[src/rtl/temporal_pulse_encoder_pkg.sv]
// Shared types and polarity helper for the temporal (race-logic) pulse encoder.
package temporal_enc_pkg;

    typedef enum logic {
        MODE_PULSE = 1'b0,
        MODE_STEP  = 1'b1
    } mode_t;

    typedef enum logic {
        S_IDLE = 1'b0,
        S_RUN  = 1'b1
    } state_t;

    // Map an internal "spike active" flag onto the physical line level.
    function automatic logic line_level(input logic active, input logic active_low);
        line_level = active ^ active_low;
    endfunction

endpackage

[src/rtl/temporal_pulse_encoder_channel.sv]
// One output line: decides from the coming cycle's window position whether the
// spike for its latched value is active, and registers the resulting level.
module temporal_pulse_channel
    import temporal_enc_pkg::*;
#(
    parameter int unsigned VALUE_W    = 3,
    parameter int unsigned PULSE_LEN  = 1,
    parameter int unsigned ACTIVE_LOW = 1,
    parameter int unsigned NULL_MAX   = 1
) (
    input  logic               clock,
    input  logic               reset,
    input  logic [VALUE_W-1:0] value,
    input  mode_t              mode,
    input  logic [VALUE_W-1:0] t,
    input  logic               run,
    output logic               line
);

    localparam logic               LOW_IDLE   = (ACTIVE_LOW != 32'd0) ? 1'b1 : 1'b0;
    localparam logic               IDLE_LEVEL = LOW_IDLE;
    localparam logic [VALUE_W-1:0] NULL_CODE  = {VALUE_W{1'b1}};
    // Pulse end uses one extra bit so a late value with a long pulse truncates
    // at the window end instead of wrapping back to t = 0.
    localparam logic [VALUE_W:0]   PULSE_SPAN = (VALUE_W + 1)'(PULSE_LEN - 32'd1);

    logic             is_null_s;
    logic             reached_s;
    logic             in_pulse_s;
    logic             shape_s;
    logic             active_s;
    logic [VALUE_W:0] pulse_end_s;
    logic             line_r;

    // Spike shape for the cycle the register is about to present.
    always_comb begin
        is_null_s   = (NULL_MAX != 32'd0) && (value == NULL_CODE);
        reached_s   = (t >= value);
        pulse_end_s = {1'b0, value} + PULSE_SPAN;
        in_pulse_s  = ({1'b0, t} <= pulse_end_s);
        shape_s     = 1'b0;
        active_s    = 1'b0;
        case (mode)
            MODE_STEP:  shape_s = reached_s;
            MODE_PULSE: shape_s = reached_s && in_pulse_s;
            default:    shape_s = 1'b0;
        endcase
        if (run && !is_null_s) begin
            active_s = shape_s;
        end else begin
            active_s = 1'b0;
        end
    end

    // Registered line level; reset forces the idle level immediately.
    always_ff @(posedge clock or posedge reset) begin
        if (reset) begin
            line_r <= IDLE_LEVEL;
        end else begin
            line_r <= line_level(active_s, LOW_IDLE);
        end
    end

    assign line = line_r;

endmodule

[src/rtl/temporal_pulse_encoder.sv]
// Multi-channel temporal pulse encoder: handshake, window FSM/timer and value
// latches; each channel turns its value v into a spike at window cycle t = v.
module temporal_pulse_encoder
    import temporal_enc_pkg::*;
#(
    parameter int unsigned CHANNELS   = 8,
    parameter int unsigned VALUE_W    = 3,
    parameter int unsigned PULSE_LEN  = 1,
    parameter int unsigned ACTIVE_LOW = 1,
    parameter int unsigned NULL_MAX   = 1
) (
    input  logic                         clock,
    input  logic                         reset,
    input  logic                         in_valid,
    output logic                         in_ready,
    input  logic [CHANNELS*VALUE_W-1:0]  in_values,
    input  logic                         in_mode,
    output logic [CHANNELS-1:0]          out_lines,
    output logic                         window_start,
    output logic                         window_done,
    output logic                         busy
);

    localparam logic [VALUE_W-1:0] T_FIRST = {VALUE_W{1'b0}};
    localparam logic [VALUE_W-1:0] T_LAST  = {VALUE_W{1'b1}};

    state_t                        state_r;
    state_t                        state_s;
    logic [VALUE_W-1:0]            t_r;
    logic [VALUE_W-1:0]            t_s;
    logic [CHANNELS*VALUE_W-1:0]   values_r;
    logic [CHANNELS*VALUE_W-1:0]   values_s;
    mode_t                         mode_r;
    mode_t                         mode_s;
    logic                          ready_s;
    logic                          accept_s;
    logic                          run_s;
    logic                          window_start_r;
    logic                          window_done_r;
    logic                          busy_r;

    // Ready when idle or on the last window cycle, so windows can chain with no gap.
    always_comb begin
        if ((state_r == S_IDLE) || (t_r == T_LAST)) begin
            ready_s = 1'b1;
        end else begin
            ready_s = 1'b0;
        end
        accept_s = in_valid && ready_s;
    end

    // Next state and window timer.
    always_comb begin
        state_s = state_r;
        t_s     = t_r;
        case (state_r)
            S_IDLE: begin
                t_s = T_FIRST;
                if (accept_s) begin
                    state_s = S_RUN;
                end else begin
                    state_s = S_IDLE;
                end
            end
            S_RUN: begin
                if (t_r == T_LAST) begin
                    t_s = T_FIRST;
                    if (accept_s) begin
                        state_s = S_RUN;
                    end else begin
                        state_s = S_IDLE;
                    end
                end else begin
                    state_s = S_RUN;
                    t_s     = t_r + VALUE_W'(1);
                end
            end
            default: begin
                state_s = S_IDLE;
                t_s     = T_FIRST;
            end
        endcase
    end

    // Next latched vector/mode; channels see these so their registered lines
    // line up with the timer value of the same cycle.
    always_comb begin
        if (accept_s) begin
            values_s = in_values;
            mode_s   = mode_t'(in_mode);
        end else begin
            values_s = values_r;
            mode_s   = mode_r;
        end
        run_s = (state_s == S_RUN);
    end

    // FSM, timer, latches and window status registers.
    always_ff @(posedge clock or posedge reset) begin
        if (reset) begin
            state_r        <= S_IDLE;
            t_r            <= T_FIRST;
            values_r       <= {(CHANNELS*VALUE_W){1'b0}};
            mode_r         <= MODE_PULSE;
            window_start_r <= 1'b0;
            window_done_r  <= 1'b0;
            busy_r         <= 1'b0;
        end else begin
            state_r        <= state_s;
            t_r            <= t_s;
            values_r       <= values_s;
            mode_r         <= mode_s;
            window_start_r <= run_s && (t_s == T_FIRST);
            window_done_r  <= run_s && (t_s == T_LAST);
            busy_r         <= run_s;
        end
    end

    for (genvar i = 0; i < CHANNELS; i++) begin : g_chan
        temporal_pulse_channel #(
            .VALUE_W    (VALUE_W),
            .PULSE_LEN  (PULSE_LEN),
            .ACTIVE_LOW (ACTIVE_LOW),
            .NULL_MAX   (NULL_MAX)
        ) u_chan (
            .clock (clock),
            .reset (reset),
            .value (values_s[i*VALUE_W +: VALUE_W]),
            .mode  (mode_s),
            .t     (t_s),
            .run   (run_s),
            .line  (out_lines[i])
        );
    end

    assign in_ready     = ready_s;
    assign window_start = window_start_r;
    assign window_done  = window_done_r;
    assign busy         = busy_r;

endmodule

[config.mk]
export PLATFORM = asap7
export DESIGN_NAME = temporal_pulse_encoder
export DESIGN_NICKNAME = d
export VERILOG_FILES = /design/src/rtl/temporal_pulse_encoder_pkg.sv /design/src/rtl/temporal_pulse_encoder_channel.sv /design/src/rtl/temporal_pulse_encoder.sv
export SDC_FILE = /design/constraint.sdc
export NUM_CORES = 1
export LEC_CHECK = 0
export ABC_AREA = 1
export BUFFER_PORTS_ARGS = -buffer_cell BUFx2_ASAP7_75t_R
export CAP_MARGIN = 20
export CORE_MARGIN = 1
export CORE_UTILIZATION = 43
export CORNER = WC
export CTS_CLUSTER_SIZE = 20
export DETAILED_ROUTE_END_ITERATION = 6
export SLEW_MARGIN = 10
export SYNTH_ARGS = -nofsm -noshare
export SYNTH_HDL_FRONTEND = slang
export SYNTH_SLANG_ARGS = --single-unit
[constraint.sdc]
# times in ps, capacitances in fF
create_clock -name clock -period 900 [get_ports clock]
set_input_delay 45 -clock clock [delete_from_list [all_inputs] [get_ports clock]]
set_output_delay 45 -clock clock [all_outputs]
set_load 1 [all_outputs]
## After elaboration in Yosys (flattened, before gate mapping)

Index checks and enable logic that the tools add are counted.
W data, S select, Z words.

- Register bits: 39
- Output and inout port bits: 12

- Add/subtract/negate cells: 1
- $lt $le $gt $ge: 16
- Equal/unequal tests: 10
- Muxes and demuxes: 24
- Bitwise logic cells: 10
- Reductions and logical operators: 29

Operators with widths:

| cell | count |
|---|---|
| $eq A3 B3 Y1 const B | 10 |
| $ge A3 B3 Y1 | 8 |
| $le A3 B3 Y1 | 8 |
| $mux W24 | 1 |
| $logic_and A1 B1 Y1 | 19 |
| $pmux W1 S2 | 9 |
| $mux W1 | 12 |
| $not A1 Y1 | 10 |
| $logic_not A1 Y1 | 8 |
| $pmux W3 S2 | 1 |
| $add A3 B1 Y3 const B | 1 |
| $logic_not A3 Y1 | 1 |
| $mux W3 | 1 |
| $logic_or A1 B1 Y1 | 1 |

## Longest topological paths before layout

Gate-level depths: netlist (run 1).

- Depth after elaboration: 10
- Gate-level depth with buffers: 11

## Cells and area by module

A second synthesis (run 1) with hierarchy kept.

- Cell total of the unflattened synthesis: 366
- Area, all modules: 41.961 um2

By module, submodules not included:

| module | times used | cells an instance | area an instance (um2) | seq. area each (um2) |
|---|---|---|---|---|
| temporal_pulse_encoder | 1 | 158 | 21.899 | 11.751 |
| temporal_pulse_channel | 8 | 26 | 2.508 | 0.379 |

## Worst setup path before layout (run 1)

No wires, ideal clock.

- Path kind: flip-flop to flip-flop
- From: register t_r[1]
- To: register g_chan[3].u_chan.line_r
- Library setup time: 36.4 ps
- Arrival time: 433.0 ps
- Data required time: 863.6 ps
- Setup slack: 430.6 ps
- Cell stages (with the launch flop): 11
- Clock period less this slack: 469.4 ps
- Cells stage by stage: DFFASRHQNx1 NOR2x1 NAND2x1 AOI21x1 INVx3 OAI21x1 BUFx6f AOI21x1 NAND2x1 OAI21x1 NAND2x2

- Cells in the longest elaborated chain, start to end: 10
- Elaborated cells on any way between the ends: 22

RTL lines:

| what | RTL line | source |
|---|---|---|
| start, declared | temporal_pulse_encoder.sv:29 | `logic [VALUE_W-1:0] t_r;` |
| start signal, assigned | temporal_pulse_encoder.sv:110 | `t_r <= t_s;` |
| branches (longest 8 deep; another with $add A3 B1 Y3) | -- |  |
| $mux W1 (*) | temporal_pulse_encoder_channel.sv:48 | `if (run && !is_null_s) begin` |
| $not A1 Y1 (no source line) (*) | -- |  |
| end signal, assigned | temporal_pulse_encoder_channel.sv:60 | `line_r <= line_level(active_s, LOW_IDLE);` |
| end, declared | temporal_pulse_encoder_channel.sv:33 | `logic line_r;` |

Every way passes the cells marked *.

## Worst setup path in the final report (run 1)

- From: register t_r[0]
- To: register g_chan[7].u_chan.line_r

- Cells in the longest elaborated chain, start to end: 10
- Elaborated cells on any way between the ends: 22

RTL lines:

| what | RTL line | source |
|---|---|---|
| $eq A3 B3 Y1 (*) | temporal_pulse_encoder.sv:44 | `if ((state_r == S_IDLE) \|\| (t_r == T_LAST)) begin` |
| $logic_or A1 B1 Y1 (*) | temporal_pulse_encoder.sv:44 |  |
| $mux W1 (*) | temporal_pulse_encoder.sv:44 |  |
| $logic_and A1 B1 Y1 (*) | temporal_pulse_encoder.sv:49 | `accept_s = in_valid && ready_s;` |
| $mux W24 (*) | temporal_pulse_encoder.sv:88 | `if (accept_s) begin` |
| via g_chan[7].u_chan.pulse_end_s[1] | temporal_pulse_encoder_channel.sv:32 | `logic [VALUE_W:0] pulse_end_s;` |
| $ge A3 B3 Y1 (tied with other cells) | temporal_pulse_encoder_channel.sv:38 | `reached_s = (t >= value);` |
| $logic_and A1 B1 Y1 / $logic_not A1 Y1 (equally long branches) | temporal_pulse_encoder_channel.sv:45, temporal_pulse_encoder_channel.sv:48 |  |
| $pmux W1 S2 / $logic_and A1 B1 Y1 (equally long branches) | temporal_pulse_encoder_channel.sv:43, temporal_pulse_encoder_channel.sv:48 |  |
| $mux W1 (*) | temporal_pulse_encoder_channel.sv:48 |  |
| $not A1 Y1 (no source line) (*) | -- |  |
| end signal, assigned | temporal_pulse_encoder_channel.sv:60 |  |
| end, declared | temporal_pulse_encoder_channel.sv:33 |  |

The timed path passes the listed nets; every way through them passes the cells marked *.

==> reports/metrics.yaml, run 1 <==
power_and_ir_drop:
  leakage_uw: 0.440
  vdd_drop_max_mv: 2.94
  power_density_nw_per_um2: 6690
cts:
  root_buffer: "BUFx2"
  cts_resized: 0
  post-cts-setup-buffers: 0
  htreeDepth: 2
  cts_hold_buf: 8
  clock_path_buffers: 2
  cts_inserted_buffers: 5
  clk_pin_slew_ps: 60
  clkLatencyLatePin_ps: 84
  cts_tree: "built"
  clock_sinks: 39
sta:
  max_freq_ghz: 1.69
  setup_viol: 0
  fin_crit_ps: 592
  tns_ps: 0
  drv_slew: 0
  slew_headroom_pct: 36.7
  worstMarginPinSlew_ps: 203
  fin_worst_skew_ps: 8.77
  hold_viol_final: 0
  min_period_over_period_pct: 65.8
  postLayoutSetupSlackWorst_ps: 308
  rsz0062_at_grt: "false"
placed_design:
  placed_area_um2: 52.2
  gp_congestion: 0.534
  post-place-ws_ps: 314
  port_buffers: 39
  dp_hpwl_um: 659
die:
  start_util_pct: 44.2
  coreArea_um2: 107
  die_h_um: 12.5
  rows: 38
  num_io_pins: 40
  die_area_um2: 156
  die_w_um: 12.5
synth:
  ys.flop_type: "DFFASRHQNx1"
  ys_types: 23
  synth_seq_cells: 39
  synth.avg_cell_area_um2: 0.129
  async_flop_share_pct: 100
  syn_area_um2: 47.5
  synthCells: 369
  yosys_warnings: 1
  ys_seq_area_share_pct: 31.1
finish:
  final_layout_size_suffix_gt1_share_pct: 20.4
  nets: 474
  seqCellArea_um2: 14.8
  final_common_cell: "OAI21x1"
  nFillCells: 609
  multi_input_area_um2: 27.1
  area_growth_pct: 13.2
  design_area_um2: 53.7
  diodes: 0
  layout_common_cells: "OAI21x1, BUFx2, INVx1"
critical_path:
  critPathKind: "reg -> reg"
  path_max_fanout: 10
  arrival_ps: 648
  start_kind: "flip-flop"
  critPathCaptureType: "flip-flop"
  cp_data_required_time_ps: 957
  reg2regPathDepth: 10
drt:
  dr_total_vias: 3203
  avgRoutedWirePerCell_um: 1.67
  ant_nets: 0
  drc: 0
  viasPerCell: 6.12
  drtPass1Iterations: 3
  wl_um: 871
  drt-initial-drc-count: 43
global_routing:
  grt_pass1_vias: 3172
  grt_max_degree: 46
  grt_pass1_wl_um: 1470
  grtUsageTotal_pct: 7.38
  grt_overflow: 0
flow_run:
  cap_violations: 0
worst_hold_path:
  hold_depth: 3
  min_path_type: "in -> reg"
run_status:
  status: "complete, no violations"
[cells in the mapped netlist, types with 3 or more instances]
library cell,number,area share [%]
DFFASRHQNx1,39,31
AOI21x1,35,8.6
NOR2x2,3,0.92
OAI21x1,65,16
NAND3x1,8,2.7
INVx1,58,5.3
BUFx2,13,2.0
NOR3x1,27,9.1
OA21x2,3,0.64
AND3x1,6,1.1
AND2x2,6,1.1
INVx2,3,0.37
NAND2x1,46,8.5
BUFx6f,7,2.1
NAND2x2,6,1.8
BUFx4f,3,0.74
NOR2x1,31,5.7
[state kept, by name (all words and copies together) (netlist names)]
register,cells
t_r,3
window_start,1
mode_r,1
busy,1
window_done,1
g_chan.u_chan.line,8
values_r,24
[cells by family after synthesis]
| logic type | share of synthesized area [%] |
|---|---|
| other cells | 0.0921 |
| buf+inv | 11.8 |
| flops | 31.1 |
| compound gates | 26.0 |
| simple gates | 31.0 |
[routing by layer]
metal / global-route usage [%] / vias up / wire length [µm]
M1: - / 1279 / -
M2: 16.4 / 1791 / 342
M3: 15.6 / 109 / 446
M4: 1.88 / 24 / 57
M5: 1.94 / 0 / 25
M6: 0 / 0 / 0
M7: 0 / - / 0
[critical path, stage by stage (launching register included)]
cell and delay, ps:
DFFASRHQNx1 112, NOR2x1 45, AOI21x1 83, BUFx2 98, INVx2 58, AOI21x1 37
NOR2x1 21, INVx1 20, AND3x1 41, NOR2x1 23, NAND2x2 25
[worst paths after layout]
check | startpoint | endpoint | slack [ps]
max | t_r[0]$_DFF_PP0_ | g_chan[7].u_chan.line$_DFF_PP1_ | 308
min | in_values[18] | values_r[18]$_DFF_PP0_ | 4
max reg2reg | t_r[0]$_DFF_PP0_ | g_chan[7].u_chan.line$_DFF_PP1_ | 308
min reg2reg | values_r[3]$_DFF_PP0_ | values_r[3]$_DFF_PP0_ | 103
max in group asynchronous | reset | g_chan[7].u_chan.line$_DFF_PP1_ | 687
min in group asynchronous | reset | values_r[4]$_DFF_PP0_ | 11
[through the flow]
stage          power [µW]  instances  hold WS (ps)  utilization, %
5_1_grt               379        523        0.0983            50.0
3_3_place_gp          337        504          93.7            48.6
6_report              359        523          4.30            50.0
2_1_floorplan         318        407          62.4               -
4_1_cts               362        520         0.427            49.8
3_5_place_dp          338        504          93.2            48.6
[power by group]
part	switching, µW	total [µW]	internal [µW]
clock	14.9	24.0	9.10
combinational	166	254	87.9
sequential	11.5	81.5	69.9
[final cells by class]
type,instances,area share (%)
clock inverter,2,0.326
sequential,39,27.5
clock buffer,6,1.06
multi-input combinational,239,50.4
inverter,63,5.34
timing repair buffer,59,8.11
tie,39,3.17
tap,76,4.12
No activity file was read; power rests on OpenSTA's default activity.
==> run 2: changes to the inputs <==
- PLACE_DENSITY: not set -> 0.66
- clock period: 900 -> 480 ps (I/O delays scaled with it)
==> run 2 against run 1 <==
Die area unchanged. Sequential share of layout area decreased by 2.2 points. Count of clock-buffer cells in the layout decreased by 1. Sequential cell count unchanged.
==> reports/metrics.yaml, run 2 (same netlist as run 1, synthesis figures left out) <==
run_status:
  status: "complete, no violations"
critical_path:
  critPathCaptureType: "flip-flop"
  critPathKind: "reg -> reg"
  start_kind: "flip-flop"
  path_max_fanout: 13  # +3
  arrival_ps: 522  # -126 ps
  cp_data_required_time_ps: 538  # -418 ps
power_and_ir_drop:
  p_sw_uw: 374  # +95%
  p_comb_share_pct: 73.3  # +2.7 points
  vdd_drop_max_mv: 4.31  # +46%
  power_density_nw_per_um2: 12300  # +84%
  p_int_uw: 345  # +110%
  power_frac_clock_pct: 5.8  # -0.9 points
  switching_share_pct: 51.9  # -1.5 points
  power_frac_seq_pct: 21.0  # -1.7 points
  leakage_uw: 0.525  # +19%
sta:
  worstMarginPinSlew_ps: 174  # -28.3 ps
  fin_worst_skew_ps: 9.96  # +1.19 ps
  hold_viol_final: 0  # unchanged
  slew_headroom_pct: 45.5  # +8.8 points
  drv_slew: 0  # unchanged
  setup_viol: 0  # unchanged
  min_period_over_period_pct: 96.6  # +31 points
  hold_ws_ps: 0.454  # -3.85 ps
  max_freq_ghz: 2.16  # +28%
  fin_crit_ps: 464  # -128 ps
  postLayoutSetupSlackWorst_ps: 16.2  # -292 ps
  rsz0062_at_grt: "true"
global_routing:
  m2_usage_pct: 16.6  # +0.17 points
  grt_most_used_layer: "M2"
  grt_overflow: 0  # unchanged
  grtUsageTotal_pct: 7.64  # +0.26 points
  grt_max_degree: 23  # -50%
  grt_pass1_wl_um: 1520  # +3.5%
  grt_pass1_vias: 3328  # +4.9%
  grtUsagem4_pct: 1.90  # +0.026 points
  grt_use_m3_pct: 16.4  # +0.82 points
die:
  rows: 38  # unchanged
  num_io_pins: 40  # unchanged
  die_h_um: 12.5  # unchanged
  die_area_um2: 156  # unchanged
  coreArea_um2: 107  # unchanged
  start_util_pct: 44.2  # unchanged
  die_w_um: 12.5  # unchanged
cts:
  cts_tree: "built"
  cts_inserted_buffers: 5  # unchanged
  clock_sinks: 39  # unchanged
  clkLatencyLatePin_ps: 87  # +3 ps
  clk_pin_slew_ps: 70  # +11 ps
  clock_path_buffers: 2  # unchanged
  htreeDepth: 2  # unchanged
  root_buffer: "BUFx2"
placed_design:
  placed_area_um2: 54.9  # +5.3%
  gp_congestion: 0.550  # +3.1%
  port_buffers: 39  # unchanged
  dp_hpwl_um: 687  # +4.2%
  post-place-ws_ps: 17.5  # -297 ps
finish:
  top_register: "values_r"
  final_layout_size_suffix_gt1_share_pct: 29.1  # +8.8 points
  diodes: 0  # unchanged
  largest_register_ff_count: 24  # unchanged
  final_common_cell: "BUFx2"
  design_area_um2: 58.4  # +8.7%
  layout_common_cells: "BUFx2, OAI21x1, INVx1"
  area_growth_pct: 23.0
  nets: 528  # +11%
drt:
  wl_um: 904  # +3.8%
  dr_total_vias: 3412  # +6.5%
  avgRoutedWirePerCell_um: 1.57  # -5.9%
  drt-initial-drc-count: 48  # +12%
  drtPass1Iterations: 3  # unchanged
  ant_nets: 0  # unchanged
  viasPerCell: 5.91  # -3.4%
  drc: 0  # unchanged
worst_hold_path:
  min_path_type: "in -> reg"
flow_run:
  cap_violations: 0  # unchanged
[run 2: cell count changes in the layout (fill, tap and decap cells not counted), moves of 2 or more]
cell,previous run,this run
BUFx2,62,101
BUFx6f,0,9
INVx5,0,2
BUFx3,1,7
[run 2: metal layers]
layer	part of all wire (%)	wire length [µm]
M2	37	336
M3	53	477
M4	6.7	61
M5	3.2	29
M6	0	0
M7	0	0
[run 2: final timing paths]
check,slack (ps),startpoint,depth (start not counted),endpoint
max in group asynchronous,298,reset,5,g_chan[5].u_chan.line$_DFF_PP1_
min in group asynchronous,18,reset,4,values_r[0]$_DFF_PP0_
hold reg to reg,101,values_r[6]$_DFF_PP0_,3,values_r[6]$_DFF_PP0_
hold / removal,0.5,in_values[13],5,values_r[13]$_DFF_PP0_
setup / recovery,16,t_r[0]$_DFF_PP0_,10,g_chan[3].u_chan.line$_DFF_PP1_
setup reg to reg,16,t_r[0]$_DFF_PP0_,10,g_chan[3].u_chan.line$_DFF_PP1_
[run 2: per-stage QoR]
stage	setup TNS [ps]	total power [µW]	util, %	instances
detailed placement	0	672	51.1	532
global placement	0	667	51.1	532
floorplan	0	597	-	407
finish	0	719	54.3	577
CTS	0	716	53.8	570
global route	-1.61	758	54.3	577
[run 2: power by group through the flow]
stage / registers, µW / logic [µW] / clock network (µW)
final: 151 / 527 / 41.7
after global placement: 153 / 514 / 0
after CTS: 151 / 523 / 42.2
after detailed placement: 154 / 518 / 0
after global routing: 153 / 560 / 44.7
after floorplan: 153 / 444 / 0
[run 2: what timing repair did]
item,4_1_cts,5_1_grt
hold endpoints to repair,44,1
hold buffers,30,1
setup endpoints to repair,0,3
setup buffers,0,5
resized for setup,0,5
[run 2: worst max-delay path: stages, from the launching register on]
cell	delay, ps
DFFASRHQNx1	105
NOR2x1	30
AOI21x1	45
BUFx6f	57
INVx2	30
BUFx2	47
AOI21x1	23
OAI21x1	21
NAND3x1	32
OAI21x1	24
NAND2x2	17
[run 2: layout make-up]
| cell class | instances | area (µm²) |
|---|---|---|
| clock inverter | 3 | 0.292 |
| timing repair buffer | 113 | 9.04 |
| fill | 629 | 49.1 |
| sequential | 39 | 14.8 |
| inverter | 63 | 2.89 |
| tie | 39 | 1.71 |
| tap | 76 | 2.22 |
| multi-input combinational | 239 | 27.1 |
| clock buffer | 5 | 0.365 |
==> run 3: changes to the inputs <==
- BUFFER_PORTS_ARGS: -buffer_cell BUFx2_ASAP7_75t_R -> not set
- DONT_BUFFER_PORTS: not set -> 1
- PLACE_DENSITY: 0.66 -> not set
==> run 3 against run 2 <==
First-iteration DRC count shrank 33%. Die area is the same. Clock power is 11% higher. Worst hold slack better by 3.3 ps. Sequential share of layout area increased by 0.90 points. Final cell count is 4.7% lower. Power grew 1.5%. Largest cell class unchanged. Combinational power rose by 1%. Register-to-register slack improved by 2 ps.
==> reports/metrics.yaml, run 3 (same netlist as run 1, synthesis figures left out) <==
placed_design:
  dp_hpwl_um: 671  # -2.3%
  gp_congestion: 0.536  # -2.6%
  port_buffers: 0  # -100%
  post-place-ws_ps: -15.5  # -33.0 ps
  placed_area_um2: 50.7  # -7.7%
critical_path:
  critPathCaptureType: "flip-flop"
  start_kind: "flip-flop"
  reg2regPathDepth: 11  # +1
  rr_startpoint: "t_r[0]$_DFF_PP0_"
  r2r_slack_ps: 18  # +2 ps
  path_max_fanout: 6  # -7
  arrival_ps: 517  # -5 ps
  r2r-end: "g_chan[4].u_chan.line$_DFF_PP1_"
  critPathKind: "reg -> reg"
  cp_data_required_time_ps: 535  # -3 ps
die:
  die_area_um2: 156  # unchanged
  die_w_um: 12.5  # unchanged
  coreArea_um2: 107  # unchanged
  num_io_pins: 40  # unchanged
  start_util_pct: 44.2  # unchanged
  die_h_um: 12.5  # unchanged
  rows: 38  # unchanged
sta:
  min_period_over_period_pct: 96.2  # -0.46 points
  setup_viol: 0  # unchanged
  worstMarginPinSlew_ps: 205  # +30.2 ps
  fin_crit_ps: 462  # -2.22 ps
  drv_slew: 0  # unchanged
  hold_viol_final: 0  # unchanged
  max_freq_ghz: 2.17  # +0.48%
  rsz0062_at_grt: "true"
  slew_headroom_pct: 36.1  # -9.4 points
  postLayoutSetupSlackWorst_ps: 18.4  # +2.22 ps
  fin_worst_skew_ps: 6.84  # -3.12 ps
finish:
  top_register: "values_r"
  area_growth_pct: 18.8
  diodes: 0  # unchanged
  final_layout_size_suffix_gt1_share_pct: 25.1  # -4.0 points
  nets: 501  # -5.1%
  layout_common_cells: "BUFx2, OAI21x1, INVx1"
  design_area_um2: 56.4  # -3.4%
  largest_register_ff_count: 24  # unchanged
  utilization_pct: 52.5  # -1.9 points
  final_common_cell: "BUFx2"
  nFillCells: 626  # -0.48%
global_routing:
  grt_pass1_vias: 3244  # -2.5%
  grt_overflow: 0  # unchanged
  grt_pass1_wl_um: 1540  # +1.7%
  grtUsageTotal_pct: 7.94  # +0.30 points
  grt_max_degree: 31  # +35%
run_status:
  status: "complete, no violations"
drt:
  drtPass1Iterations: 2  # -1
  drc: 0  # unchanged
  viasPerCell: 6.06  # +2.5%
  ant_nets: 0  # unchanged
  dr_total_vias: 3333  # -2.3%
  wl_um: 958  # +6.0%
  avgRoutedWirePerCell_um: 1.74  # +11%
  drt-initial-drc-count: 32  # -33%
worst_hold_path:
  hold_depth: 4  # -1
  min-delay-start: "in_values[1]"
  min_path_type: "in -> reg"
  holdPathEnd: "values_r[1]$_DFF_PP0_"
power_and_ir_drop:
  vdd_drop_max_mv: 3.83  # -11%
  power_frac_clock_pct: 6.3  # +0.5 points
  p_sw_uw: 373  # -0.20%
  p_int_uw: 357  # +3.4%
  leakage_uw: 0.493  # -6.1%
  switching_share_pct: 51.0  # -0.88 points
  p_comb_share_pct: 72.9  # -0.4 points
  power_frac_seq_pct: 20.7  # -0.3 points
  total_power_uw: 730  # +1.5%
  power_density_nw_per_um2: 12900  # +5.1%
cts:
  clkLatencyLatePin_ps: 81  # -6 ps
  htreeDepth: 2  # unchanged
  clk_pin_slew_ps: 55  # -15 ps
  cts_tree: "built"
  clock_sinks: 39  # unchanged
  root_buffer: "BUFx2"
  clock_path_buffers: 2  # unchanged
  cts_inserted_buffers: 5  # unchanged
flow_run:
  cap_violations: 0  # unchanged
[run 3: repair_timing]
item / in CTS / in global routing
setup endpoints to repair: 8 / 8
pin swaps: 2 / 7
resized for setup: 4 / 8
cloned: 1 / 0
hold endpoints to repair: 62 / 2
setup buffers: 6 / 4
hold buffers: 49 / 2
[run 3: through the flow]
stage          TNS [ps]  std cells  hold slack, ps
2_1_floorplan         0        407            41.4
3_3_place_gp      -18.9        480            45.5
3_5_place_dp      -42.9        480            45.4
4_1_cts               0        544           0.468
5_1_grt           -1.39        550           0.468
6_report              0        550            3.72
[run 3: power groups by stage]
stage / combinational [µW] / sequential (µW) / clock, µW
detailed placement: 489 / 154 / 0
global route: 563 / 154 / 48.6
CTS: 526 / 152 / 46.7
global placement: 486 / 154 / 0
finish: 533 / 151 / 46.1
floorplan: 444 / 153 / 0
[run 3: critical path: stages, from the launching register on]
cell	delay [ps]
DFFASRHQNx1	101
NOR2x1	36
AOI21x1	46
BUFx6f	46
BUFx4f	39
OAI21x1	25
BUFx3	41
AOI21x1	20
NOR2x1	20
NAND2x1	20
OAI21x1	22
NAND2x2	18
[run 3: layout make-up]
cell class / count / area (µm²) / area share, %
timing repair buffer: 86 / 6.94 / 12.3
sequential: 39 / 14.8 / 26.2
clock buffer: 8 / 0.787 / 1.40
inverter: 63 / 2.90 / 5.14
tap: 76 / 2.22 / 3.93
multi-input combinational: 239 / 27.1 / 48.0
tie: 39 / 1.71 / 3.02
[run 3: routing by layer]
layer  track usage, %  vias to the layer above  wire length, µm
M1                  -                     1333                -
M2               17.5                     1839              363
M3               17.3                      137              504
M4               1.85                       24               67
M5               1.78                        0               23
M6                  0                        0                0
M7                  0                        -                0
[run 3: how the worst max path moves through the flow]
stage	slack, ps	end	from
2_1_floorplan	11	g_chan[3].u_chan.line$_DFF_PP1_	t_r[1]$_DFF_PP0_
5_1_grt	-1	g_chan[4].u_chan.line$_DFF_PP1_	t_r[0]$_DFF_PP0_
3_3_place_gp	-9	g_chan[2].u_chan.line$_DFF_PP1_	t_r[0]$_DFF_PP0_
3_5_place_dp	-16	g_chan[2].u_chan.line$_DFF_PP1_	t_r[0]$_DFF_PP0_
4_1_cts	3	g_chan[4].u_chan.line$_DFF_PP1_	t_r[1]$_DFF_PP0_
6_report	18	g_chan[4].u_chan.line$_DFF_PP1_	t_r[0]$_DFF_PP0_
